`src/rtl/dmem_arb_pkg.sv`:
```
// Shared types for the data-memory arbiter.
//   arb_state_e : arbitration state (CPU-priority normal mode / debug forced)
//   WAIT_W      : width of the debug starvation wait counter
package dmem_arb_pkg;

  localparam int unsigned WAIT_W = 8;

  typedef enum logic {
    ARB_NORMAL  = 1'b0,
    ARB_STARVED = 1'b1
  } arb_state_e;

endpackage

```
`src/rtl/dmem_arb_if.sv`:
```
// Bus bundle between the CPU load/store path, the debug/loader port, dmem
// and the arbiter.
//   cpu_*   : CPU request, store data, load data and stall
//   dbg_*   : debug request/grant, write data, registered read return
//   mem_*   : single dmem port (asynchronous read)
// Modports: master = environment (CPU, debug host, dmem), slave = arbiter.
interface dmem_arb_if #(
  parameter int unsigned ADDR_W = 32,
  parameter int unsigned DATA_W = 32
);

  logic              cpu_req;
  logic              cpu_we;
  logic [ADDR_W-1:0] cpu_addr;
  logic [DATA_W-1:0] cpu_wdata;
  logic [DATA_W-1:0] cpu_rdata;
  logic              cpu_stall;

  logic              dbg_req;
  logic              dbg_we;
  logic [ADDR_W-1:0] dbg_addr;
  logic [DATA_W-1:0] dbg_wdata;
  logic              dbg_gnt;
  logic              dbg_rvalid;
  logic [DATA_W-1:0] dbg_rdata;

  logic              mem_we;
  logic [ADDR_W-1:0] mem_addr;
  logic [DATA_W-1:0] mem_wdata;
  logic [DATA_W-1:0] mem_rdata;

  modport master (
    output cpu_req, cpu_we, cpu_addr, cpu_wdata,
    input  cpu_rdata, cpu_stall,
    output dbg_req, dbg_we, dbg_addr, dbg_wdata,
    input  dbg_gnt, dbg_rvalid, dbg_rdata,
    input  mem_we, mem_addr, mem_wdata,
    output mem_rdata
  );

  modport slave (
    input  cpu_req, cpu_we, cpu_addr, cpu_wdata,
    output cpu_rdata, cpu_stall,
    input  dbg_req, dbg_we, dbg_addr, dbg_wdata,
    output dbg_gnt, dbg_rvalid, dbg_rdata,
    output mem_we, mem_addr, mem_wdata,
    input  mem_rdata
  );

endinterface

```
`src/rtl/dmem_arb_starve_cnt.sv`:
```
// Debug starvation tracker: counts consecutive cycles in which the debug
// port requests but is denied.
//   clk, reset : clock, synchronous active-high reset
//   dbg_req    : debug request
//   dbg_gnt    : debug granted this cycle
//   last_wait  : this cycle is denial number MAX_WAIT if debug loses now
module dmem_arb_starve_cnt
  import dmem_arb_pkg::*;
#(
  parameter int unsigned MAX_WAIT = 8
) (
  input  logic clk,
  input  logic reset,
  input  logic dbg_req,
  input  logic dbg_gnt,
  output logic last_wait
);

  logic [WAIT_W-1:0] wait_cnt;
  logic [WAIT_W:0]   cnt_inc;
  logic              denied;

  assign denied    = dbg_req & ~dbg_gnt;
  assign cnt_inc   = {1'b0, wait_cnt} + (WAIT_W + 1)'(1);
  // Independent of dbg_gnt so the arbiter can combine it with its own grant
  // without forming a combinational loop.
  assign last_wait = (cnt_inc == (WAIT_W + 1)'(MAX_WAIT));

  always_ff @(posedge clk) begin
    if (reset) begin
      wait_cnt <= '0;
    end else if (denied) begin
      wait_cnt <= cnt_inc[WAIT_W-1:0];
    end else begin
      wait_cnt <= '0;
    end
  end

endmodule

```
`src/rtl/dmem_arbiter.sv`:
```
// Data-memory port arbiter: CPU load/store path has fixed priority over the
// debug/loader port; after MAX_WAIT consecutive debug denials the debug port
// is forced through for one cycle and the CPU is stalled.
//   clk, reset : clock, synchronous active-high reset
//   bus        : dmem_arb_if.slave (cpu_*, dbg_*, mem_* signals)
// Optional build macro DMEM_ARB_PERF_EN adds:
//   perf_stall_cnt : saturating count of cycles with cpu_stall=1
//   perf_dbg_cnt   : saturating count of debug grants
module dmem_arbiter
  import dmem_arb_pkg::*;
#(
  parameter int unsigned ADDR_W   = 32,
  parameter int unsigned DATA_W   = 32,
  parameter int unsigned MAX_WAIT = 8
) (
  input  logic        clk,
  input  logic        reset,
  dmem_arb_if.slave   bus
`ifdef DMEM_ARB_PERF_EN
  ,
  output logic [31:0] perf_stall_cnt,
  output logic [31:0] perf_dbg_cnt
`endif
);

  arb_state_e        state_q;
  arb_state_e        state_d;
  logic              cpu_gnt;
  logic              dbg_gnt;
  logic              last_wait;
  logic              dbg_read;
  logic [ADDR_W-1:0] addr_mux;
  logic [DATA_W-1:0] wdata_mux;
  logic              rvalid_q;
  logic [DATA_W-1:0] rdata_q;

  dmem_arb_starve_cnt #(
    .MAX_WAIT(MAX_WAIT)
  ) u_starve (
    .clk      (clk),
    .reset    (reset),
    .dbg_req  (bus.dbg_req),
    .dbg_gnt  (dbg_gnt),
    .last_wait(last_wait)
  );

  always_ff @(posedge clk) begin
    if (reset) begin
      state_q <= ARB_NORMAL;
    end else begin
      state_q <= state_d;
    end
  end

  always_comb begin
    state_d = state_q;
    cpu_gnt = 1'b0;
    dbg_gnt = 1'b0;
    if (!reset) begin
      case (state_q)
        ARB_NORMAL: begin
          if (bus.cpu_req) begin
            cpu_gnt = 1'b1;
          end else if (bus.dbg_req) begin
            dbg_gnt = 1'b1;
          end
          if (bus.dbg_req && !dbg_gnt && last_wait) begin
            state_d = ARB_STARVED;
          end
        end
        ARB_STARVED: begin
          if (bus.dbg_req) begin
            dbg_gnt = 1'b1;
          end else if (bus.cpu_req) begin
            cpu_gnt = 1'b1;
          end
          // Debug is either served now or has withdrawn: one cycle only.
          state_d = ARB_NORMAL;
        end
        default: state_d = ARB_NORMAL;
      endcase
    end
  end

  // Address/data follow the debug port only when it owns the cycle.
  assign addr_mux  = dbg_gnt ? bus.dbg_addr  : bus.cpu_addr;
  assign wdata_mux = dbg_gnt ? bus.dbg_wdata : bus.cpu_wdata;
  assign dbg_read  = dbg_gnt & ~bus.dbg_we;

  assign bus.mem_addr  = addr_mux;
  assign bus.mem_wdata = wdata_mux;
  assign bus.mem_we    = (cpu_gnt & bus.cpu_we) | (dbg_gnt & bus.dbg_we);
  assign bus.cpu_rdata = bus.mem_rdata;
  assign bus.cpu_stall = bus.cpu_req & dbg_gnt;
  assign bus.dbg_gnt   = dbg_gnt;

  always_ff @(posedge clk) begin
    if (reset) begin
      rvalid_q <= 1'b0;
      rdata_q  <= '0;
    end else begin
      rvalid_q <= dbg_read;
      if (dbg_read) begin
        rdata_q <= bus.mem_rdata;
      end
    end
  end

  assign bus.dbg_rvalid = rvalid_q;
  assign bus.dbg_rdata  = rdata_q;

`ifdef DMEM_ARB_PERF_EN
  logic [31:0] stall_cnt_q;
  logic [31:0] dbg_cnt_q;

  always_ff @(posedge clk) begin
    if (reset) begin
      stall_cnt_q <= '0;
      dbg_cnt_q   <= '0;
    end else begin
      if (bus.cpu_req && dbg_gnt && stall_cnt_q != '1) begin
        stall_cnt_q <= stall_cnt_q + 32'd1;
      end
      if (dbg_gnt && dbg_cnt_q != '1) begin
        dbg_cnt_q <= dbg_cnt_q + 32'd1;
      end
    end
  end

  assign perf_stall_cnt = stall_cnt_q;
  assign perf_dbg_cnt   = dbg_cnt_q;
`endif

endmodule

```
`src/flat_wrapper.sv`:
```
// flat-port wrapper written by rule: the top's interface ports become plain ports
module dmem_arbiter_flat import dmem_arb_pkg::*;
#(
  parameter int unsigned ADDR_W   = 32,
  parameter int unsigned DATA_W   = 32,
  parameter int unsigned MAX_WAIT = 8
)
  (clk, reset, bus_cpu_req, bus_cpu_we, bus_cpu_addr, bus_cpu_wdata, bus_cpu_rdata, bus_cpu_stall, bus_dbg_req, bus_dbg_we, bus_dbg_addr, bus_dbg_wdata, bus_dbg_gnt, bus_dbg_rvalid, bus_dbg_rdata, bus_mem_we, bus_mem_addr, bus_mem_wdata, bus_mem_rdata);
  dmem_arb_if #(.ADDR_W(ADDR_W), .DATA_W(DATA_W)) bus_i ();
  input  logic clk;
  input  logic reset;
  input wire logic [$bits(bus_i.cpu_req)-1:0] bus_cpu_req;
  input wire logic [$bits(bus_i.cpu_we)-1:0] bus_cpu_we;
  input wire logic [$bits(bus_i.cpu_addr)-1:0] bus_cpu_addr;
  input wire logic [$bits(bus_i.cpu_wdata)-1:0] bus_cpu_wdata;
  output wire logic [$bits(bus_i.cpu_rdata)-1:0] bus_cpu_rdata;
  output wire logic [$bits(bus_i.cpu_stall)-1:0] bus_cpu_stall;
  input wire logic [$bits(bus_i.dbg_req)-1:0] bus_dbg_req;
  input wire logic [$bits(bus_i.dbg_we)-1:0] bus_dbg_we;
  input wire logic [$bits(bus_i.dbg_addr)-1:0] bus_dbg_addr;
  input wire logic [$bits(bus_i.dbg_wdata)-1:0] bus_dbg_wdata;
  output wire logic [$bits(bus_i.dbg_gnt)-1:0] bus_dbg_gnt;
  output wire logic [$bits(bus_i.dbg_rvalid)-1:0] bus_dbg_rvalid;
  output wire logic [$bits(bus_i.dbg_rdata)-1:0] bus_dbg_rdata;
  output wire logic [$bits(bus_i.mem_we)-1:0] bus_mem_we;
  output wire logic [$bits(bus_i.mem_addr)-1:0] bus_mem_addr;
  output wire logic [$bits(bus_i.mem_wdata)-1:0] bus_mem_wdata;
  input wire logic [$bits(bus_i.mem_rdata)-1:0] bus_mem_rdata;
  assign bus_i.cpu_req = bus_cpu_req;
  assign bus_i.cpu_we = bus_cpu_we;
  assign bus_i.cpu_addr = bus_cpu_addr;
  assign bus_i.cpu_wdata = bus_cpu_wdata;
  assign bus_cpu_rdata = bus_i.cpu_rdata;
  assign bus_cpu_stall = bus_i.cpu_stall;
  assign bus_i.dbg_req = bus_dbg_req;
  assign bus_i.dbg_we = bus_dbg_we;
  assign bus_i.dbg_addr = bus_dbg_addr;
  assign bus_i.dbg_wdata = bus_dbg_wdata;
  assign bus_dbg_gnt = bus_i.dbg_gnt;
  assign bus_dbg_rvalid = bus_i.dbg_rvalid;
  assign bus_dbg_rdata = bus_i.dbg_rdata;
  assign bus_mem_we = bus_i.mem_we;
  assign bus_mem_addr = bus_i.mem_addr;
  assign bus_mem_wdata = bus_i.mem_wdata;
  assign bus_i.mem_rdata = bus_mem_rdata;
  dmem_arbiter #(.ADDR_W(ADDR_W), .DATA_W(DATA_W), .MAX_WAIT(MAX_WAIT)) u_core (.clk(clk), .reset(reset), .bus(bus_i));
endmodule
```
`config.mk`:
```
export PLATFORM = asap7
export DESIGN_NAME = dmem_arbiter_flat
export DESIGN_NICKNAME = d
export VERILOG_FILES = /design/src/rtl/dmem_arb_pkg.sv /design/src/rtl/dmem_arb_if.sv /design/src/rtl/dmem_arb_starve_cnt.sv /design/src/rtl/dmem_arbiter.sv /design/src/flat_wrapper.sv
export SDC_FILE = /design/constraint.sdc
export NUM_CORES = 1
export LEC_CHECK = 0
export BUFFER_PORTS_ARGS = -buffer_cell BUFx2_ASAP7_75t_R
export CORE_ASPECT_RATIO = 0.75
export CORE_MARGIN = 1.2
export CORE_UTILIZATION = 45
export CORNER = BC
export DETAILED_ROUTE_END_ITERATION = 16
export PLACE_DENSITY = 0.95
export SYNTH_ARGS = -nofsm -noshare
export SYNTH_HDL_FRONTEND = slang
export SYNTH_SLANG_ARGS = --single-unit
```
`constraint.sdc`:
```
# times in ps, capacitances in fF
create_clock -name clk -period 462 [get_ports clk]
set_input_delay 92.4 -clock clk [delete_from_list [all_inputs] [get_ports clk]]
set_output_delay 92.4 -clock clk [all_outputs]
set_load 5 [all_outputs]
```
## Yosys cells after proc, flatten, opt, wreduce, memory -nomap -nowiden

Index checks and enable logic that the tools add are counted.

- Latch bits: 0
- RAM bits: 0
- Bits in read-only memories: 0
- Memories kept: 0
- Logic and storage cells: 34
- Bits in registers: 42

- Muxes and demuxes: 14
- Divide/modulo/power cells: 0
- Equality and inequality tests: 1
- Magnitude comparators: 0
- Shift operators: 0
- Reductions and logical operators: 4
- Add/subtract/negate cells: 1
- Multipliers: 0
- Bitwise logic cells: 10

Operator list:

| cell | count |
|---|---|
| two-way mux 32 bit | 2 |
| adder 8 x 1 -> 9 bit, second input constant | 1 |
| == test 9 x 4 -> 1 bit, second input constant | 1 |
| two-way mux 1 bit | 9 |
| case mux 1 bit (2 select lines) | 3 |
| AND 1 bit | 5 |
| inverter 1 bit | 4 |
| logical AND 1 bit | 2 |
| OR reduction 2 bit | 1 |
| logical NOT 1 bit | 1 |
| bitwise OR 1 bit | 1 |

## Depth between registers and ports, before layout

Gate-level depths: netlist (run 1).

- Depth after elaboration: 10
- Depth in mapped cells: 6
- Gate-level depth less buffers: 4

## Modules after synthesis

A second synthesis (run 1) with hierarchy kept.

- Cells, all modules: 419
- Area, all modules: 45.854 um^2

By module, submodules not included:

| module | cells an instance | area an instance (um^2) | seq. area each (um^2) | times used |
|---|---|---|---|---|
| dmem_arbiter | 385 | 41.043 | 9.914 | 1 |
| dmem_arb_starve_cnt | 34 | 4.811 | 2.333 | 1 |

## Worst setup path before layout (run 1)

OpenSTA, ideal clock, no wires.

- Kind: input port to output port
- Start: input port reset
- End: output port bus_mem_addr[23]
- Path slack: 173.2 ps
- Cell stages on the path: 5
- Arrival time: 196.4 ps
- Required time: 369.6 ps
- Buffers on the path: 3
- Path through: BUFx4f OR3x2 BUFx6f BUFx12f AO21x1

- Longest elaborated chain between the ends: 2

RTL lines:

| item | line | RTL |
|---|---|---|
| start, declared | flat_wrapper.sv:11 | `input logic reset;` |
| two-way mux 1 bit | dmem_arbiter.sv:59 | `if (!reset) begin` |
| two-way mux 32 bit | dmem_arbiter.sv:86 | `assign addr_mux = dbg_gnt ? bus.dbg_addr : bus.cpu_addr;` |
| end, declared | flat_wrapper.sv:26 | `output wire logic [$bits(bus_i.mem_addr)-1:0] bus_mem_addr;` |

Every way passes these cells.

## Worst setup path after layout (run 1)

- Start: input port reset
- End: output port bus_mem_wdata[7]

- Longest elaborated chain between the ends: 2

RTL lines:

| item | line | RTL |
|---|---|---|
| two-way mux 1 bit | dmem_arbiter.sv:59 |  |
| two-way mux 32 bit | dmem_arbiter.sv:87 | `assign wdata_mux = dbg_gnt ? bus.dbg_wdata : bus.cpu_wdata;` |
| end, declared | flat_wrapper.sv:27 | `output wire logic [$bits(bus_i.mem_wdata)-1:0] bus_mem_wdata;` |

Every way passes these cells.

==> results.py, run 1 <==
metrics = {
    "finish": {
        "layout.nets": 779,
        "final_cells": 676,
        "fin_area_um2": 64.44,
        "drive_gt1_share_pct": 61.73,
        "fill_cells": 486,
        "antenna_cells": 0,
        "fin_util_pct": 66.01,
        "area.growth.synth_to_final_pct": 39.08,
    },
    "clock_network": {
        "cts_tree": "built",
        "cts_buffer_depth": 2,
        "cts_made_buffers": 5,
        "cts_setup_buffers": 0,
        "cts_num_sinks": 42,
        "hold_buffers": 0,
        "clk_pin_slew_ps": 17,
        "clock_latency_ps": 43,
        "h-tree-depth": 2,
        "root_buffer": "BUFx4",
        "postCtsResizedCells": 0,
    },
    "yosys": {
        "synth_area_leaders": "DFFHQNx1, AND4x1, AOI221x1",
        "synth_top_cell_by_area": "DFFHQNx1",
        "yosys_warnings": 1,
        "synth_cell_types": 29,
        "synth_fp_nets": 545,
        "yosysSeqAreaShare_pct": 26.43,
        "syn_inst": 379,
        "avgSynthCellArea_um2": 0.1223,
        "async_reset_ff_share_pct": 0,
        "syn_area_um2": 46.34,
        "synth_top_area_share_pct": 26.43,
        "ys_ff_latch": 42,
        "ys_dominant_reg_cell": "DFFHQNx1",
    },
    "worst_setup_path": {
        "critPathKind": "in -> out",
        "r2r-end": "u_core.bus.dbg_rdata[2]",
        "endpoint_kind": "output pin",
        "worstPathMaxFanout": 67,
        "reg2reg_setup_slack_ps": 237,
        "r2r-start": "u_core.state_q",
        "critPathArrivalTime_ps": 277,
        "worst_setup_path_start_kind": "input pin",
        "crit_required_ps": 370,
        "r2r_cells": 3,
    },
    "global_route": {
        "grt_pass1_vias": 4589,
        "grt_max_degree": 68,
        "grt.overflow.total": 0,
        "grt_use_total_pct": 11.56,
        "grt_pass1_wl_um": 2331,
    },
    "placed_design": {
        "gp_congestion": 0.5851,
        "place_ws_ps": 110.5,
        "place_area_um2": 63.58,
        "io_buffers": 297,
        "place_inst": 668,
        "place_hpwl_um": 1283,
    },
    "timing": {
        "setup_tns_ps": 0,
        "finalHoldViolCount": 0,
        "clock.fmax_mhz": 2706,
        "fin_hold_ws_ps": 42.38,
        "drv_slew": 0,
        "worst_slew_pin_slew_ps": 239.5,
        "setup_violations": 0,
        "fin_ws_ps": 92.42,
        "skew_ps": 2.713,
        "min_period_ps": 369.6,
        "rsz0062_at_grt": "no",
        "slew_headroom_pct": 25.16,
        "period_share_pct": 80.00,
    },
    "routing": {
        "wl_per_cell_um": 2.351,
        "route.m3.wl_um": 667,
        "initialDrtViolationCount": 113,
        "drt_wl_total_um": 1589,
        "drtPass1Iterations": 3,
        "wl_m4_um": 266,
        "avgViaCountPerCell": 7.173,
        "drtAntennaViolNets": 0,
        "vias": 4849,
        "drc": 0,
        "wirelength_m2_um": 445,
    },
    "status": {
        "status": "finished, final reports clean",
    },
    "floorplanning": {
        "io_pins": 298,
        "dieArea_um2": 157.9,
        "start_util_pct": 47.46,
        "die_x_um": 14.12,
        "die_height_um": 11.19,
        "coreArea_um2": 97.63,
        "row_count": 31,
    },
    "power_and_ir_drop": {
        "peakVddDrop_mv": 1.944,
        "power_density_mw_per_mm2": 6176,
        "finalPower_uw": 398.0,
        "total_leakage_power_nw": 35.30,
    },
    "worst_hold_path": {
        "hold_class": "reg -> reg",
        "worst_hold_path.num_cells": 1,
        "hold_path_end": "u_core.bus.dbg_rdata[4]",
        "min_from": "u_core.bus.dbg_rdata[4]",
    },
    "flow_run": {
        "cap_violations": 0,
    },
}
placed cells by master (no fill, tap or decap):
cell / count
AND4x1: 65
NOR2x1: 33
AND4x2: 1
BUFx4f: 3
OR4x1: 2
INVx1: 36
OA21x2: 2
OAI21x1: 2
NAND2x1: 3
BUFx2: 297
AND3x1: 4
OA211x2: 2
BUFx6f: 1
AND2x4: 1
OR5x1: 1
BUFx3: 4
INVx4: 1
AND5x1: 1
BUFx4: 5
AND3x4: 1
INVx3: 1
AO21x1: 11
OR3x1: 3
DFFHQNx1: 42
AO21x2: 53
AND2x2: 4
OR3x2: 1
XOR2x2: 2
AOI221x1: 32
per-layer routing:
metal  global-route usage, %  up-vias
M1                         -     1810
M2                     21.92     2304
M3                     21.25      527
M4                     6.003      206
M5                     8.114        2
M6                         0        0
M7                         0        -
power by group:
| part | leakage, nW | internal (mW) | total (mW) | switching, mW |
|---|---|---|---|---|
| logic | 27.8 | 0.0723 | 0.166 | 0.0936 |
| clock network | 0.641 | 0.0416 | 0.0873 | 0.0457 |
| registers | 6.90 | 0.142 | 0.145 | 0.00293 |
| total | 35.3 | 0.256 | 0.398 | 0.142 |
worst max-delay path, cell delays in order:
cell    delay, ps
BUFx2          30
INVx3          49
AND4x1         38
AO21x2         14
BUFx2          19
cell usage after synthesis, drive strengths merged (3+ instances only):
library cell  instances
AND3                  5
NAND2                 3
DFFHQN               42
AOI221               32
AND4                 66
INV                  38
AND2                  5
BUF                  75
AO21                 64
OR3                   4
NOR2                 33
how the worst max path moves through the flow:
stage / start / endpoint / slack (ps) / depth (start not counted)
floorplan: reset / bus_mem_addr[23] / 173 / 5
global route: reset / bus_mem_wdata[20] / 92 / 5
CTS: reset / bus_mem_wdata[7] / 110 / 5
finish: reset / bus_mem_wdata[7] / 92 / 5
global placement: reset / bus_mem_addr[28] / 112 / 5
detailed placement: reset / bus_mem_wdata[7] / 110 / 5
cell type report:
| cell class | count | area [µm²] | area share [%] |
|---|---|---|---|
| flip-flops and latches | 42 | 12.25 | 19.00 |
| clock buffers | 8 | 0.8602 | 1.335 |
| well taps | 62 | 1.808 | 2.805 |
| inverters | 38 | 1.735 | 2.692 |
| repair buffers | 302 | 22.15 | 34.37 |
| multi-input cells | 224 | 25.65 | 39.80 |
cells by family (layout without fill, tap and decap cells):
group                     count (synthesis)  count (layout)  synth area share (%)
and+or+nand+nor                         120             120                 25.36
DFF                                      42              42                 26.43
buffers and inverters                   113             348                 18.22
xor gates and xnor gates                  2               2                0.6923
AOI/OAI and AO/OA                       102             102                 29.30
sequential cells by signal (all words and copies together), names as in the netlist:
name and flops:
u_core.bus.dbg_rdata 32, u_core.state_q 1, u_core.bus.dbg_rvalid 1, u_core.u_starve.wait_cnt 8
Note: power is estimated with default switching activity, not from simulation.
==> inputs of run 2 (changes only) <==
CORE_UTILIZATION = 42   (was 45)
clock period = 360 ps   (was 462 ps; I/O delays follow)
==> run 2 against run 1 <==
  * Cell count is 1.0% higher
  * Setup slack worse by 38 ps
  * Global-route usage is 0.54 points lower
  * Hold slack better by 0.092 ps
  * Combinational power is 28% higher
  * First-iteration DRC count is 9.7% lower
  * Sequential power is 28% higher
  * Sequential cell count stayed put
  * Critical path depth stayed put
  * Critical path type is now reg -> out
  * Largest cell class unchanged
==> results.py, run 2 (synthesis results as in run 1) <==
metrics = {
    "status": {
        "status": "finished, final reports clean",
    },
    "timing": {
        "rsz0062_at_grt": "no",
        "setup_tns_ps": 0,
        "setup_violations": 0,
        "slew_headroom_pct": 62.40,
        "finalHoldViolCount": 0,
        "worst_slew_pin_slew_ps": 120.3,
        "skew_ps": 2.058,
        "period_share_pct": 84.94,
        "drv_slew": 0,
        "min_period_ps": 305.8,
        "clock.fmax_mhz": 3270,
    },
    "clock_network": {
        "root_buffer": "BUFx4",
        "hold_buffers": 0,
        "cts_num_sinks": 42,
        "clk_pin_slew_ps": 20,
        "cts_made_buffers": 5,
        "cts_tree": "built",
        "h-tree-depth": 2,
        "cts_buffer_depth": 2,
        "clock_latency_ps": 42,
        "cts_setup_buffers": 0,
        "postCtsResizedCells": 0,
    },
    "finish": {
        "layout_commonest_cell": "BUFx2",
        "layout.nets": 782,
        "area.growth.synth_to_final_pct": 40.69,
        "drive_gt1_share_pct": 61.91,
        "final_cell_mix": "BUFx2, AND4x1, AO21x2, DFFHQNx1, INVx1",
        "antenna_cells": 0,
        "largest_reg_flops": 32,
    },
    "global_route": {
        "gr-usage-m3_pct": 20.62,
        "grt_use_total_pct": 11.02,
        "grt_pass1_vias": 4634,
        "grt_use_m4_pct": 5.382,
        "grt.overflow.total": 0,
        "grt_max_degree": 68,
        "top_usage_layer": "M2",
        "grt_pass1_wl_um": 2391,
        "grt_util_m2_pct": 21.27,
    },
    "placed_design": {
        "gp_congestion": 0.5873,
        "place_hpwl_um": 1319,
        "io_buffers": 297,
    },
    "floorplanning": {
        "dieArea_um2": 167.0,
        "die_height_um": 11.50,
        "die_x_um": 14.53,
        "start_util_pct": 43.19,
        "io_pins": 298,
        "row_count": 33,
        "coreArea_um2": 107.3,
    },
    "power_and_ir_drop": {
        "p_comb_share_pct": 39.4,
        "switching_share_pct": 35.27,
        "power_density_mw_per_mm2": 8299,
        "p_int_uw": 350.2,
        "clockPowerShare_pct": 26.3,
        "p_seq_share_pct": 34.3,
        "total_leakage_power_nw": 36.10,
        "peakVddDrop_mv": 4.004,
        "finalPower_uw": 541.0,
        "p_switching_uw": 190.8,
    },
    "worst_hold_path": {
        "hold_class": "reg -> reg",
    },
    "routing": {
        "drt_wl_total_um": 1597,
        "drtAntennaViolNets": 0,
        "drc": 0,
        "drtPass1Iterations": 4,
        "avgViaCountPerCell": 7.040,
        "wl_per_cell_um": 2.338,
        "initialDrtViolationCount": 102,
        "vias": 4808,
    },
    "worst_setup_path": {
        "worst_setup_path_start_kind": "flop",
        "crit_required_ps": 288,
        "cp-endpoint": "bus_mem_addr[21]",
        "r2r-start": "u_core.state_q",
        "r2r_cells": 5,
        "worstPathMaxFanout": 61,
        "critPathKind": "reg -> out",
        "crit_path_start": "u_core.state_q",
        "r2r-end": "u_core.bus.dbg_rdata[29]",
        "endpoint_kind": "output pin",
        "critPathArrivalTime_ps": 234,
        "reg2reg_setup_slack_ps": 177,
    },
    "flow_run": {
        "cap_violations": 0,
    },
}
-- run 2: cell count changes in the layout (fill, tap and decap cells not counted), sizes merged --
cell  change
BUF       +1
INV       +2
-- run 2: stage by stage --
stage / setup slack, ps / std cells / hold slack (ps) / instance area, µm² / utilization (%)
final: 54.21 / 683 / 42.47 / 65.19 / 60.76
after detailed placement: 65.89 / 675 / 41.69 / 64.02 / 59.67
after global placement: 69.43 / 675 / 42.16 / 64.02 / 59.67
after global routing: 49.65 / 683 / 43.94 / 65.19 / 60.76
after CTS: 58.97 / 683 / 42.76 / 65.19 / 60.76
after floorplan: 112.0 / 379 / 40.47 / 46.34 / -
-- run 2: per-layer routing --
metal / up-vias / wire length [µm]
M1: 1816 / -
M2: 2286 / 472
M3: 486 / 691
M4: 220 / 232
M5: 0 / 201
M6: 0 / 0
M7: - / 0
-- run 2: critical path, cell delays in order, from the launching register on --
cell	delay [ps]
DFFHQNx1	46
AND2x4	21
OR3x2	34
BUFx6f	29
AO21x2	29
BUFx2	19
-- run 2: how the worst min path moves through the flow --
stage	startpoint	endpoint	slack (ps)	cells past startpoint
finish	u_core.bus.dbg_rdata[7]	u_core.bus.dbg_rdata[7]	42	1
global route	u_core.bus.dbg_rdata[26]	u_core.bus.dbg_rdata[26]	44	1
CTS	u_core.bus.dbg_rdata[0]	u_core.bus.dbg_rdata[0]	43	1
detailed placement	u_core.bus.dbg_rdata[25]	u_core.bus.dbg_rdata[25]	42	1
global placement	u_core.bus.dbg_rdata[20]	u_core.bus.dbg_rdata[20]	42	1
floorplan	u_core.bus.dbg_rdata[8]	u_core.bus.dbg_rdata[8]	40	1
-- run 2: area by class of cell --
class                   count  area, µm²
inverters                  38      1.735
flip-flops and latches     42      12.25
clock inverters             2     0.2187
well taps                  66      1.925
repair buffers            305      22.47
fillers                   522      42.11
clock buffers               6     0.9477
multi-input cells         224      25.65
-- run 2: power by group through the flow --
stage / Clock [mW] / Sequential (mW) / Combinational, mW
final: 0.142 / 0.186 / 0.213
after global routing: 0.149 / 0.186 / 0.220
after CTS: 0.145 / 0.186 / 0.214
after detailed placement: 0 / 0.193 / 0.214
after global placement: 0 / 0.192 / 0.211
after floorplan: 0 / 0.192 / 0.142
